`config.mk`:
```
export PLATFORM = asap7
export DESIGN_NAME = jury_vote_tally
export DESIGN_NICKNAME = d
export VERILOG_FILES = /design/src/rtl/jury_vote_tally_pkg.sv /design/src/rtl/jury_vote_tally_juror_slot.sv /design/src/rtl/jury_vote_tally.sv
export SDC_FILE = /design/constraint.sdc
export NUM_CORES = 1
export LEC_CHECK = 0
export BUFFER_PORTS_ARGS = -buffer_cell BUFx2_ASAP7_75t_R
export CAP_MARGIN = 30
export CORE_ASPECT_RATIO = 1.4
export CORE_MARGIN = 1.2
export CORE_UTILIZATION = 49
export CORNER = WC
export CTS_CLUSTER_DIAMETER = 30
export CTS_CLUSTER_SIZE = 24
export DETAILED_ROUTE_END_ITERATION = 12
export PLACE_DENSITY_LB_ADDON = 0.25
export SETUP_SLACK_MARGIN = 2.0
export SYNTH_ARGS = -nofsm -noshare
export SYNTH_HDL_FRONTEND = slang
export SYNTH_HIERARCHICAL = 1
export SYNTH_MINIMUM_KEEP_SIZE = 0
export SYNTH_SLANG_ARGS = --single-unit
```
`constraint.sdc`:
```
# times in ps, capacitances in fF
create_clock -name CLK -period 1215 [get_ports CLK]
set_input_delay 182.25 -clock CLK [delete_from_list [all_inputs] [get_ports CLK]]
set_output_delay 182.25 -clock CLK [all_outputs]
set_load 3 [all_outputs]
```
`src/rtl/jury_vote_tally_pkg.sv`:
```
// Shared definitions for the jury voting unit: vote and verdict codes,
// FSM state encoding and the verdict decision helper.
package jury_vote_tally_pkg;

  localparam logic [1:0] VOTE_NONE    = 2'b00;
  localparam logic [1:0] VOTE_FAVOUR  = 2'b01;
  localparam logic [1:0] VOTE_AGAINST = 2'b10;
  localparam logic [1:0] VOTE_ABSTAIN = 2'b11;

  localparam logic [1:0] VERD_PEND = 2'b00;
  localparam logic [1:0] VERD_APPR = 2'b01;
  localparam logic [1:0] VERD_REJ  = 2'b10;
  localparam logic [1:0] VERD_TIE  = 2'b11;

  // Widest tally the unit supports (up to 15 jurors).
  localparam int MAX_CNT_W = 4;

  typedef enum logic [1:0] {
    ST_IDLE,
    ST_VOTING,
    ST_DECIDE,
    ST_RESULT
  } state_e;

  // No counted votes means no quorum; an even split goes either way
  // depending on how the jury is configured to treat ties.
  function automatic logic [1:0] decide_verdict(input logic [MAX_CNT_W-1:0] yes_cnt,
                                                input logic [MAX_CNT_W-1:0] no_cnt,
                                                input logic               tie_mode);
    logic [1:0] verdict;
    if ((yes_cnt == '0) && (no_cnt == '0)) begin
      verdict = VERD_TIE;
    end else if (yes_cnt > no_cnt) begin
      verdict = VERD_APPR;
    end else if (no_cnt > yes_cnt) begin
      verdict = VERD_REJ;
    end else begin
      verdict = tie_mode ? VERD_TIE : VERD_REJ;
    end
    return verdict;
  endfunction

endpackage

```
`src/rtl/jury_vote_tally_juror_slot.sv`:
```
// One juror's lock flag. The first non-empty vote while enabled is taken;
// later inputs from the same juror are ignored until the slot is cleared.
module jury_vote_tally_juror_slot
  import jury_vote_tally_pkg::*;
(
  input  logic       clk,
  input  logic       rst_n,
  input  logic       clear,
  input  logic       enable,
  input  logic [1:0] vote,
  output logic       locked,
  output logic       is_yes_new,
  output logic       is_no_new
);

  logic locked_q;
  logic locked_d;
  logic take_vote;

  // Decide whether this edge locks a fresh vote and what the flag becomes.
  always_comb begin
    take_vote = enable && !locked_q && (vote != VOTE_NONE);
    locked_d  = locked_q;
    if (clear) begin
      locked_d = 1'b0;
    end else if (take_vote) begin
      locked_d = 1'b1;
    end
  end

  assign is_yes_new = take_vote && (vote == VOTE_FAVOUR);
  assign is_no_new  = take_vote && (vote == VOTE_AGAINST);
  assign locked     = locked_q;

  // Lock flag register.
  always_ff @(posedge clk or negedge rst_n) begin
    if (!rst_n) begin
      locked_q <= 1'b0;
    end else begin
      locked_q <= locked_d;
    end
  end

endmodule

```
`src/rtl/jury_vote_tally.sv`:
```
// Jury voting unit: opens a timed session on START, locks each juror's first
// vote, tallies favour/against and publishes a registered verdict with a
// one-cycle DONE pulse.
module jury_vote_tally
  import jury_vote_tally_pkg::*;
#(
  parameter int N_JURORS    = 4,
  parameter int TIMEOUT_CYC = 1000,
  parameter int TIE_MODE    = 0,
  localparam int CNT_W      = $clog2(N_JURORS + 1)
) (
  input  logic                  CLK,
  input  logic                  RST_N,
  input  logic                  START,
  input  logic [2*N_JURORS-1:0] J,
  output logic                  BUSY,
  output logic [N_JURORS-1:0]   VOTED,
  output logic [CNT_W-1:0]      YES_CNT,
  output logic [CNT_W-1:0]      NO_CNT,
  output logic                  S1,
  output logic                  S0,
  output logic                  DONE
);

  localparam int TMR_W = $clog2(TIMEOUT_CYC);

  state_e            state_q, state_d;
  logic              busy_q, busy_d;
  logic              done_q, done_d;
  logic [1:0]        verd_q, verd_d;
  logic [CNT_W-1:0]  yes_cnt_q, yes_cnt_d;
  logic [CNT_W-1:0]  no_cnt_q, no_cnt_d;
  logic [TMR_W-1:0]  timer_q, timer_d;

  logic [N_JURORS-1:0] voted;
  logic [N_JURORS-1:0] yes_new;
  logic [N_JURORS-1:0] no_new;
  logic                slot_clear;
  logic                slot_enable;
  logic [CNT_W-1:0]    yes_add;
  logic [CNT_W-1:0]    no_add;

  for (genvar i = 0; i < N_JURORS; i++) begin : g_slot
    jury_vote_tally_juror_slot u_slot (
      .clk        (CLK),
      .rst_n      (RST_N),
      .clear      (slot_clear),
      .enable     (slot_enable),
      .vote       (J[2*i +: 2]),
      .locked     (voted[i]),
      .is_yes_new (yes_new[i]),
      .is_no_new  (no_new[i])
    );
  end

  // Count how many jurors lock a favour / against vote on this edge.
  always_comb begin
    yes_add = '0;
    no_add  = '0;
    for (int i = 0; i < N_JURORS; i++) begin
      yes_add = yes_add + CNT_W'(yes_new[i]);
      no_add  = no_add  + CNT_W'(no_new[i]);
    end
  end

  // Session sequencing: next state and next values of every registered output.
  always_comb begin
    state_d     = state_q;
    busy_d      = busy_q;
    done_d      = 1'b0;
    verd_d      = verd_q;
    yes_cnt_d   = yes_cnt_q;
    no_cnt_d    = no_cnt_q;
    timer_d     = timer_q;
    slot_clear  = 1'b0;
    slot_enable = 1'b0;
    case (state_q)
      ST_IDLE, ST_RESULT: begin
        if (START) begin
          state_d    = ST_VOTING;
          busy_d     = 1'b1;
          slot_clear = 1'b1;
          yes_cnt_d  = '0;
          no_cnt_d   = '0;
          timer_d    = '0;
          verd_d     = VERD_PEND;
        end
      end
      ST_VOTING: begin
        slot_enable = 1'b1;
        busy_d      = 1'b1;
        yes_cnt_d   = yes_cnt_q + yes_add;
        no_cnt_d    = no_cnt_q + no_add;
        timer_d     = timer_q + TMR_W'(1);
        if ((&voted) || (timer_q == TMR_W'(TIMEOUT_CYC - 1))) begin
          state_d = ST_DECIDE;
        end
      end
      ST_DECIDE: begin
        state_d = ST_RESULT;
        busy_d  = 1'b0;
        done_d  = 1'b1;
        verd_d  = decide_verdict(MAX_CNT_W'(yes_cnt_q), MAX_CNT_W'(no_cnt_q), TIE_MODE != 0);
      end
      default: begin
        state_d = ST_IDLE;
        busy_d  = 1'b0;
      end
    endcase
  end

  // State and output registers; reset aborts any session immediately.
  always_ff @(posedge CLK or negedge RST_N) begin
    if (!RST_N) begin
      state_q   <= ST_IDLE;
      busy_q    <= 1'b0;
      done_q    <= 1'b0;
      verd_q    <= VERD_PEND;
      yes_cnt_q <= '0;
      no_cnt_q  <= '0;
      timer_q   <= '0;
    end else begin
      state_q   <= state_d;
      busy_q    <= busy_d;
      done_q    <= done_d;
      verd_q    <= verd_d;
      yes_cnt_q <= yes_cnt_d;
      no_cnt_q  <= no_cnt_d;
      timer_q   <= timer_d;
    end
  end

  assign BUSY    = busy_q;
  assign VOTED   = voted;
  assign YES_CNT = yes_cnt_q;
  assign NO_CNT  = no_cnt_q;
  assign S1      = verd_q[1];
  assign S0      = verd_q[0];
  assign DONE    = done_q;

endmodule

```
==> flow_metrics.tcl, run 1 <==
set metrics [dict create \
    worstHoldPathCells 1 \
    setup-tns-final_ps 0 \
    avgSynthCellArea_sq_um 0.132 \
    grt_start_max_net_pins 27 \
    max_slew.worst_pin.slew_ps 209 \
    clock_latency_on_the_worst_skew_pair_ps 74 \
    drive_gt1_share_pct 29.6 \
    power_per_cell_area_nw_per_um2 3340 \
    synth.ff_latch_count 26 \
    clock_path_buffers 2 \
    setup-violations-final 0 \
    netlist_area_sq_um 22.7 \
    area_growth_syn_to_layout_pct 18.0 \
    start_kind "flip-flop" \
    cts_buffers 3 \
    number_of_hold_buffers_added_after_cts 0 \
    cts_setup_buffers 0 \
    dpl_cell_area_sq_um 26.4 \
    mostFrequentLayoutCells "INVx1_ASAP7_75t_R (41), BUFx2_ASAP7_75t_R (27), DFFASRHQNx1_ASAP7_75t_R (26), TIEHIx1_ASAP7_75t_R (26)" \
    worst_path_largest_cell_delay_ps 136 \
    placeableCoreArea_sq_um 44.4 \
    cell_depth_of_the_worst_flop_to_flop_path 11 \
    list_of_cells_traversed_by_the_critical_path "INVx2 > NAND2x1 > INVx1 > AND4x2 > INVx1 > FAx1 > FAx1 > INVx1 > FAx1 > OR3x1 > AND3x1" \
    dpl.hpwl_microns 311 \
    diodes 0 \
    ant_nets 0 \
    wl_per_cell_microns 1.45 \
    cp.arrival_ps 863 \
    result_of_the_run "finished clean" \
    timing.fmax_mhz 1230 \
    hold_path_class "flip-flop to flip-flop" \
    max_slew_margin_pct 34.8 \
    dr.pass1.iters 2 \
    holdCritStartpoint "YES_CNT[1]$_DFFE_PN0P_" \
    timing.final.hold_violations 0 \
    floorplan.die_area_sq_um 85.3 \
    synthCells 172 \
    worst_setup_path_startpoint "state_q[0]$_DFFE_PN0P_" \
    cts_tree "done" \
    first_global_vias 1529 \
    utilization_pct 60.4 \
    placementRows 29 \
    worst_setup_path_end_kind "flip-flop" \
    drc 0 \
    start_util_pct 51.2 \
    vdd_ir_drop_max_mv 1.58 \
    vias_per_cell 5.88 \
    max_cap_viol_count 0 \
    timing.final.crit_period_ps 815 \
    worst-endpoint-required_ps 1263 \
    synth-seq-area-share_pct 43.4 \
    route.final.wire_length_microns 393 \
    design.final.nets 231 \
    total_leakage_power_nw 247 \
    layout_commonest_cell "INVx1_ASAP7_75t_R" \
    finalPower_mw 0.0895 \
    final_slew_viol_count 0 \
    period_share_pct 67.0 \
    clock_skew_ps 8.38 \
    place.gp.congestion 0.524 \
    cts_root_buffer "BUFx2_ASAP7_75t_R" \
    groute.usage.overall_pct 5.99 \
    worstSetupPathType "flip-flop to flip-flop" \
    routed-via-count 1594 \
    globalRouteOverflowTotal 0 \
    h-tree-depth 1 \
    critPathSlowestCell "INVx1_ASAP7_75t_R" \
    die-width_microns 8.15 \
    yosysWarnings 36 \
    dr.first_iter.drc_count 23 \
    setup_repair_after_global_routing_missed_its_margin "false" \
    grt_first_pass_wirelength_microns 686 \
    cts_num_sinks 26 \
    synth_cell_type_count 29 \
    worst_setup_hold_path_clk_slew_ps 66 \
    ioPinCount 25 \
    worst-path-max-fanout 20 \
    port_buffers 24 \
    final_design_area_no_fill_sq_um 26.8 \
    cts_repair_resize_count 0 \
    timing.rr.start "state_q[0]$_DFFE_PN0P_" \
    final.hold.worst_slack_ps 94.9 \
    die_height_microns 10.5 \
]
-- sequential cells by signal, indices dropped and copies added, names as in the netlist --
name,cells
verd_q,2
NO_CNT,3
DONE,1
state_q,2
g_slot.u_slot/locked,4
BUSY,1
timer_q,10
YES_CNT,3
-- stage by stage --
step           instances  worst slack [ps]
2_1_floorplan        193               547
3_3_place_gp         267               425
3_5_place_dp         267               410
4_1_cts              271               402
5_1_grt              271               359
6_report             271               400
-- cells by family (layout without fill, tap and decap cells) --
logic type                 count (synthesis)  count (layout)  synth area share, %
AOI/OAI and AO/OA                         39              39                 19.3
xor gates and xnor gates                   2               2                 1.41
adders and majority gates                  7               7                 5.97
buffers and inverters                     54              74                 12.1
DFF                                       26              26                 43.4
other                                      5              26                0.963
and+or+nand+nor                           39              39                 16.9
-- Yosys cell counts --
library cell             instances  share of area (%)
AO221x1_ASAP7_75t_R              2                1.3
TIEHIx1_ASAP7_75t_R              5               0.96
AO32x1_ASAP7_75t_R               5                2.6
AND4x1_ASAP7_75t_R               2               0.90
OA21x2_ASAP7_75t_R              10                4.5
OAI21x1_ASAP7_75t_R              6                3.1
NOR2x1_ASAP7_75t_R               3                1.2
AND3x1_ASAP7_75t_R               3                1.2
AND4x2_ASAP7_75t_R              10                5.1
BUFx3_ASAP7_75t_R                1               0.39
OA211x2_ASAP7_75t_R              1               0.51
OR2x2_ASAP7_75t_R                2               0.77
INVx2_ASAP7_75t_R                5                1.3
INVx1_ASAP7_75t_R               41                7.9
NAND2x1_ASAP7_75t_R              7                2.7
DFFASRHQNx1_ASAP7_75t_R         26                 43
OR3x1_ASAP7_75t_R                5                1.9
OR4x1_ASAP7_75t_R                1               0.45
BUFx6f_ASAP7_75t_R               1               0.64
AOI22x1_ASAP7_75t_R              1               0.64
BUFx2_ASAP7_75t_R                6                1.9
MAJx2_ASAP7_75t_R                1               0.58
AO21x1_ASAP7_75t_R               9                3.5
OR5x1_ASAP7_75t_R                2                1.0
OR4x2_ASAP7_75t_R                1               0.51
OAI22x1_ASAP7_75t_R              5                3.2
AND2x2_ASAP7_75t_R               3                1.2
FAx1_ASAP7_75t_R                 6                5.4
XNOR2x2_ASAP7_75t_R              2                1.4
-- worst max-delay path, delay by kind of cell (launching register included) --
kind | cells | cell delay, ps
AND/OR/NAND/NOR | 4 | 236
buffers and inverters | 4 | 226
adder cells (fa/ha/maj) | 3 | 189
flip-flops | 1 | 134
-- final timing paths --
path,endpoint,slack [ps]
setup / recovery,NO_CNT[2]$_DFFE_PN0P_,400
hold / removal,YES_CNT[1]$_DFFE_PN0P_,95
setup reg to reg,NO_CNT[2]$_DFFE_PN0P_,400
hold reg to reg,YES_CNT[1]$_DFFE_PN0P_,95
max in group asynchronous,NO_CNT[1]$_DFFE_PN0P_,1047
min in group asynchronous,verd_q[0]$_DFFE_PN0P_,126
-- where the power goes --
part	switching [mW]	internal (mW)	leakage, nW	total (mW)
clock	0.00566	0.00417	6.13	0.00983
combinational	0.0264	0.0204	185	0.0469
sequential	0.00758	0.0251	56.0	0.0327
total	0.0396	0.0496	247	0.0895
-- layout make-up --
| class | count | area (sq um) |
|---|---|---|
| fill | 243 | 17.6 |
| multi-input combinational | 87 | 9.89 |
| timing repair buffer | 24 | 1.75 |
| tie | 26 | 1.14 |
| sequential | 26 | 9.86 |
| inverter | 46 | 2.08 |
| tap | 58 | 1.69 |
| clock buffer | 4 | 0.394 |
-- per-layer routing --
layer | share of wire [%] | GRT usage [%] | routed length [microns] | vias to the layer above
M5 | 2.3 | 1.77 | 9 | 0
M7 | 0 | 0 | 0 | -
M3 | 52 | 12.4 | 206 | 68
M4 | 7.1 | 1.86 | 28 | 11
M1 | - | - | - | 603
M2 | 38 | 13.1 | 148 | 912
M6 | 0 | 0 | 0 | 0
No activity file was read; power rests on OpenSTA's default activity.
==> run 2, diff against run 1 <==
==> constraint.sdc (replaced) <==
# times in ps, capacitances in fF
create_clock -name CLK -period 659 [get_ports CLK]
set_input_delay 98.85 -clock CLK [delete_from_list [all_inputs] [get_ports CLK]]
set_output_delay 98.85 -clock CLK [all_outputs]
set_load 3 [all_outputs]
==> flow_metrics.tcl, run 2 (same netlist as run 1, synthesis figures left out) <==
set metrics [dict create \
    result_of_the_run "finished clean" \
    power_per_cell_area_nw_per_um2 6200 \
    route.final.wire_length_microns 414 \
    cts_root_buffer "BUFx2_ASAP7_75t_R" \
    dpl_cell_area_sq_um 26.6 \
    vdd_ir_drop_max_mv 4.34 \
    critical_path.most_common_cell "FAx1_ASAP7_75t_R" \
    dp_cells 270 \
    worst_setup_path_end_kind "flip-flop" \
    critPathSlowestCell "DFFASRHQNx1_ASAP7_75t_R" \
    worst_setup_hold_path_clk_slew_ps 67 \
    place.gp.congestion 0.517 \
    groute.usage.overall_pct 6.11 \
    mostFrequentLayoutCells "INVx1_ASAP7_75t_R (40), BUFx2_ASAP7_75t_R (30), DFFASRHQNx1_ASAP7_75t_R (26), TIEHIx1_ASAP7_75t_R (26)" \
    total_area_of_sequential_cells_sq_um 9.86 \
    area_growth_syn_to_layout_pct 19.0 \
    clock_skew_ps 8.31 \
    grt_first_pass_wirelength_microns 690 \
    die-width_microns 8.15 \
    dr.first_iter.drc_count 63 \
    ioPinCount 25 \
    cts_tree "done" \
    cts_num_sinks 26 \
    setup_repair_after_global_routing_missed_its_margin "false" \
    ant_nets 0 \
    routed-via-count 1635 \
    globalRouteOverflowTotal 0 \
    cts_repair_resize_count 0 \
    hold_path_class "input pin to asynchronous set/reset pin" \
    worstPathBufferInverterCount 4 \
    cp.arrival_ps 659 \
    diodes 0 \
    worst-path-max-fanout 13 \
    final_design_area_no_fill_sq_um 27.0 \
    start_util_pct 51.2 \
    max_slew_margin_pct 45.9 \
    clock_latency_on_the_worst_skew_pair_ps 74 \
    placementRows 29 \
    die_height_microns 10.5 \
    setup-violations-final 0 \
    worstSetupPathType "flip-flop to flip-flop" \
    total_leakage_power_nw 250 \
    port_buffers 24 \
    design.final.nets 234 \
    layout_commonest_cell "INVx1_ASAP7_75t_R" \
    number_of_hold_buffers_added_after_cts 0 \
    max_slew.worst_pin.slew_ps 173 \
    dpl.hpwl_microns 327 \
    grt_start_max_net_pins 27 \
    timing.final.crit_period_ps 610 \
    largest_register "timer_q" \
    dr.pass1.iters 3 \
    timing.fmax_mhz 1640 \
    worst_path_largest_cell_delay_ps 113 \
    cts_setup_buffers 0 \
    n_fill_cell 250 \
    drive_gt1_share_pct 31.0 \
    drc 0 \
    start_kind "flip-flop" \
    timing.final.hold_violations 0 \
    max_cap_viol_count 0 \
    worst-endpoint-required_ps 708 \
    largest_register_ff_count 10 \
    period_share_pct 92.6 \
    h-tree-depth 1 \
    cts_buffers 3 \
    floorplan.die_area_sq_um 85.3 \
    final-instance-count-excl-fill 274 \
    clock_path_buffers 2 \
    final_slew_viol_count 0 \
    list_of_cells_traversed_by_the_critical_path "INVx2 > NAND2x1 > INVx2 > AND4x2 > INVx1 > FAx1 > FAx1 > INVx1 > FAx1 > OR3x1 > AND3x1" \
    first_global_vias 1549 \
    setup-tns-final_ps 0 \
    vias_per_cell 5.97 \
    placeableCoreArea_sq_um 44.4 \
    total_area_of_multi_input_combinational_cells_sq_um 9.89 \
    crit_family "adder cells" \
    wl_per_cell_microns 1.51 \
]
[run 2: worst reg2reg max path, delay by kind of cell, from the launching register on]
kind / cells / stage delay [ps]
adders and majority gates: 3 / 192
buffers and inverters: 4 / 123
DFF: 1 / 113
and+or+nand+nor: 4 / 159
[run 2: path summary, 6_finish.rpt]
check	from	endpoint	slack (ps)	depth (start not counted)
max	state_q[0]$_DFFE_PN0P_	NO_CNT[2]$_DFFE_PN0P_	49	11
min	RST_N	verd_q[0]$_DFFE_PN0P_	43	1
max reg2reg	state_q[0]$_DFFE_PN0P_	NO_CNT[2]$_DFFE_PN0P_	49	11
min reg2reg	YES_CNT[1]$_DFFE_PN0P_	YES_CNT[1]$_DFFE_PN0P_	92	1
max in group asynchronous	RST_N	YES_CNT[1]$_DFFE_PN0P_	574	1
min in group CLK	START	timer_q[6]$_DFFE_PN0P_	74	3
[run 2: cell type report]
class	count	area share [%]
Multi-Input combinational cell	87	36.6
Timing Repair Buffer	27	7.28
Clock buffer	4	1.46
Sequential cell	26	36.5
Tap cell	58	6.26
Tie cell	26	4.21
Inverter	46	7.77
[run 2: through the flow]
stage / utilization, % / total power, mW / worst slack, ps / hold WS (ps)
after global routing: 60.9 / 0.175 / 20.8 / 44.5
after CTS: 60.9 / 0.168 / 46.5 / 43.7
after detailed placement: 60.0 / 0.150 / 59.7 / 93.6
after floorplan: - / 0.134 / 34.1 / 70.6
final: 60.9 / 0.168 / 49.0 / 42.7
after global placement: 60.0 / 0.149 / 62.2 / 95.0
[run 2: power breakdown]
part           internal [mW]  total, mW  switching (mW)  leakage, nW
registers             0.0462     0.0597          0.0134         56.0
clock network        0.00769     0.0182          0.0105         6.13
logic                 0.0390     0.0897          0.0505          188
[run 2: layer usage]
| metal | wire (microns) | up-vias | GRT usage, % |
|---|---|---|---|
| M1 | - | 609 | - |
| M4 | 33 | 14 | 1.62 |
| M5 | 8 | 0 | 1.39 |
| M2 | 144 | 924 | 12.6 |
| M6 | 0 | 0 | 0 |
| M3 | 227 | 88 | 13.8 |
| M7 | 0 | - | 0 |
==> run 3, diff against run 2 <==
--- a/config.mk
+++ b/config.mk
@@ -14,6 +14,7 @@
 export CTS_CLUSTER_DIAMETER = 30
 export CTS_CLUSTER_SIZE = 24
 export DETAILED_ROUTE_END_ITERATION = 12
+export MAX_ROUTING_LAYER = M5
 export PLACE_DENSITY_LB_ADDON = 0.25
 export SETUP_SLACK_MARGIN = 2.0
 export SYNTH_ARGS = -nofsm -noshare
==> flow_metrics.tcl, run 3 (same netlist as run 1, synthesis figures left out) <==
set metrics [dict create \
    result_of_the_run "finished clean" \
    n_fill_cell 258 \
    netSwitchingFraction_pct 44.5 \
    ant_nets 0 \
    timing.rr.start "state_q[0]$_DFFE_PN0P_" \
    dpl_cell_area_sq_um 26.6 \
    p_sw_mw 0.0746 \
    pwr-share-comb_pct 53.6 \
    design.final.nets 234 \
    vdd_ir_drop_max_mv 3.32 \
    dr.first_iter.drc_count 20 \
    globalRouteOverflowTotal 0 \
    crit_end "YES_CNT[2]$_DFFE_PN0P_" \
    vias_per_cell 5.82 \
    worstPathBufferInverterCount 4 \
    start_util_pct 51.2 \
    total_area_of_multi_input_combinational_cells_sq_um 9.89 \
    cts_root_buffer "BUFx2_ASAP7_75t_R" \
    cp.arrival_ps 660 \
    max_cap_viol_count 0 \
    wl_per_cell_microns 1.52 \
    final-instance-count-excl-fill 274 \
    diodes 0 \
    h-tree-depth 1 \
    crit_family "adder cells" \
    cts_tree "done" \
    period_share_pct 92.7 \
    die_height_microns 10.5 \
    number_of_hold_buffers_added_after_cts 0 \
    dpl.hpwl_microns 333 \
    worst_setup_path_end_kind "flip-flop" \
    largest_register "timer_q" \
    worst-path-max-fanout 13 \
    cell_depth_of_the_worst_flop_to_flop_path 11 \
    layout_commonest_cell "INVx1_ASAP7_75t_R" \
    ioPinCount 25 \
    cts_buffers 3 \
    dr.pass1.iters 2 \
    cts_num_sinks 26 \
    final_slew_viol_count 0 \
    clock_skew_ps 7.72 \
    port_buffers 24 \
    die-width_microns 8.15 \
    internal-power_mw 0.0929 \
    pwr-share-clk_pct 10.8 \
    total_area_of_sequential_cells_sq_um 9.86 \
    clock_latency_on_the_worst_skew_pair_ps 74 \
    routed-via-count 1596 \
    timing.fmax_mhz 1640 \
    worst_setup_path_startpoint "state_q[0]$_DFFE_PN0P_" \
    area_growth_syn_to_layout_pct 19.0 \
    critPathSlowestCell "DFFASRHQNx1_ASAP7_75t_R" \
    start_kind "flip-flop" \
    mostFrequentLayoutCells "INVx1_ASAP7_75t_R (40), BUFx2_ASAP7_75t_R (30), DFFASRHQNx1_ASAP7_75t_R (26), TIEHIx1_ASAP7_75t_R (26)" \
    setup-tns-final_ps 0 \
    worst_setup_hold_path_clk_slew_ps 66 \
    detail_route.wirelength.m2_microns 148 \
    cts_repair_resize_count 0 \
    cp.depth 11 \
    route.final.wire_length_microns 417 \
    dr_wl_m3_microns 224 \
    groute.usage.overall_pct 8.05 \
    floorplan.die_area_sq_um 85.3 \
    max_slew.worst_pin.slew_ps 175 \
    hold_path_class "input pin to asynchronous set/reset pin" \
    reg2reg_slack_ps 48 \
    list_of_cells_traversed_by_the_critical_path "INVx2 > NAND2x1 > INVx2 > AND4x2 > INVx1 > FAx1 > FAx1 > INVx1 > FAx1 > OR3x1 > AND3x1" \
    place.gp.congestion 0.578 \
    worst_path_largest_cell_delay_ps 111 \
    worst-endpoint-required_ps 708 \
    power_per_cell_area_nw_per_um2 6210 \
    setup-violations-final 0 \
    final_design_area_no_fill_sq_um 27.0 \
    first_global_vias 1560 \
    timing.final.hold_violations 0 \
    placeableCoreArea_sq_um 44.4 \
    grt_start_max_net_pins 27 \
    placementRows 29 \
    setup_repair_after_global_routing_missed_its_margin "false" \
    critical_path.most_common_cell "FAx1_ASAP7_75t_R" \
    grt_first_pass_wirelength_microns 692 \
    dp_cells 270 \
    total_leakage_power_nw 250 \
    largest_register_ff_count 10 \
    timing.final.crit_period_ps 611 \
    max_slew_margin_pct 45.4 \
    drc 0 \
    drive_gt1_share_pct 31.0 \
    worstSetupPathType "flip-flop to flip-flop" \
    clock_path_buffers 2 \
    sequentialPowerShare_pct 35.6 \
    final.hold.worst_slack_ps 42.4 \
    cts_setup_buffers 0 \
    worst_r2r_endpoint "YES_CNT[2]$_DFFE_PN0P_" \
    detailroute.wirelength.m4_microns 31 \
]
run 3: cell counts in the layout (fill, tap and decap cells not counted):
No cell type changed its count.
run 3: layer usage:
| layer | vias to the layer above | GRT usage (%) | share of wire (%) |
|---|---|---|---|
| M7 | - | - | 0 |
| M6 | 0 | - | 0 |
| M5 | 0 | 2.01 | 3.1 |
| M4 | 10 | 1.43 | 7.4 |
| M3 | 88 | 13.4 | 54 |
| M2 | 889 | 13.0 | 35 |
| M1 | 609 | - | - |
run 3: area by class of cell:
class                   count  area share (%)
repair buffers             27            7.28
multi-input cells          87            36.6
clock buffers               4            1.46
inverters                  46            7.77
well taps                  58            6.26
tie cells                  26            4.21
flip-flops and latches     26            36.5
run 3: worst min-delay path by stage:
stage                           start                     end  slack [ps]  depth (start not counted)
3_3_place_gp   YES_CNT[1]$_DFFE_PN0P_  YES_CNT[1]$_DFFE_PN0P_          95                          1
3_5_place_dp   YES_CNT[1]$_DFFE_PN0P_  YES_CNT[1]$_DFFE_PN0P_          95                          1
4_1_cts                         RST_N  timer_q[0]$_DFFE_PN0P_          44                          1
6_report                        RST_N   verd_q[0]$_DFFE_PN0P_          42                          1
5_1_grt                         RST_N  timer_q[7]$_DFFE_PN0P_          44                          1
2_1_floorplan                   RST_N        BUSY$_DFFE_PN0P_          71                          0
run 3: power by group through the flow:
stage,Clock [mW],Combinational [mW],Sequential [mW]
6_report,0.0182,0.0899,0.0597
5_1_grt,0.0196,0.0949,0.0607
4_1_cts,0.0186,0.0902,0.0597
3_5_place_dp,0,0.0898,0.0606
3_3_place_gp,0,0.0885,0.0602
2_1_floorplan,0,0.0749,0.0594
run 3: through the flow:
step	utilization (%)	power [mW]	worst slack, ps
finish	60.9	0.168	48.1
global route	60.9	0.175	6.21
CTS	60.9	0.168	42.1
detailed placement	60.0	0.150	56.4
global placement	60.0	0.149	62.1
floorplan	-	0.134	34.1
run 3: worst register-to-register path, stage by stage, from the launching register on:
cell                     delay (ps)
DFFASRHQNx1_ASAP7_75t_R         111
INVx2_ASAP7_75t_R                29
NAND2x1_ASAP7_75t_R              23
INVx2_ASAP7_75t_R                39
AND4x2_ASAP7_75t_R               61
INVx1_ASAP7_75t_R                20
FAx1_ASAP7_75t_R                 92
FAx1_ASAP7_75t_R                 49
INVx1_ASAP7_75t_R                33
FAx1_ASAP7_75t_R                 53
OR3x1_ASAP7_75t_R                39
AND3x1_ASAP7_75t_R               37
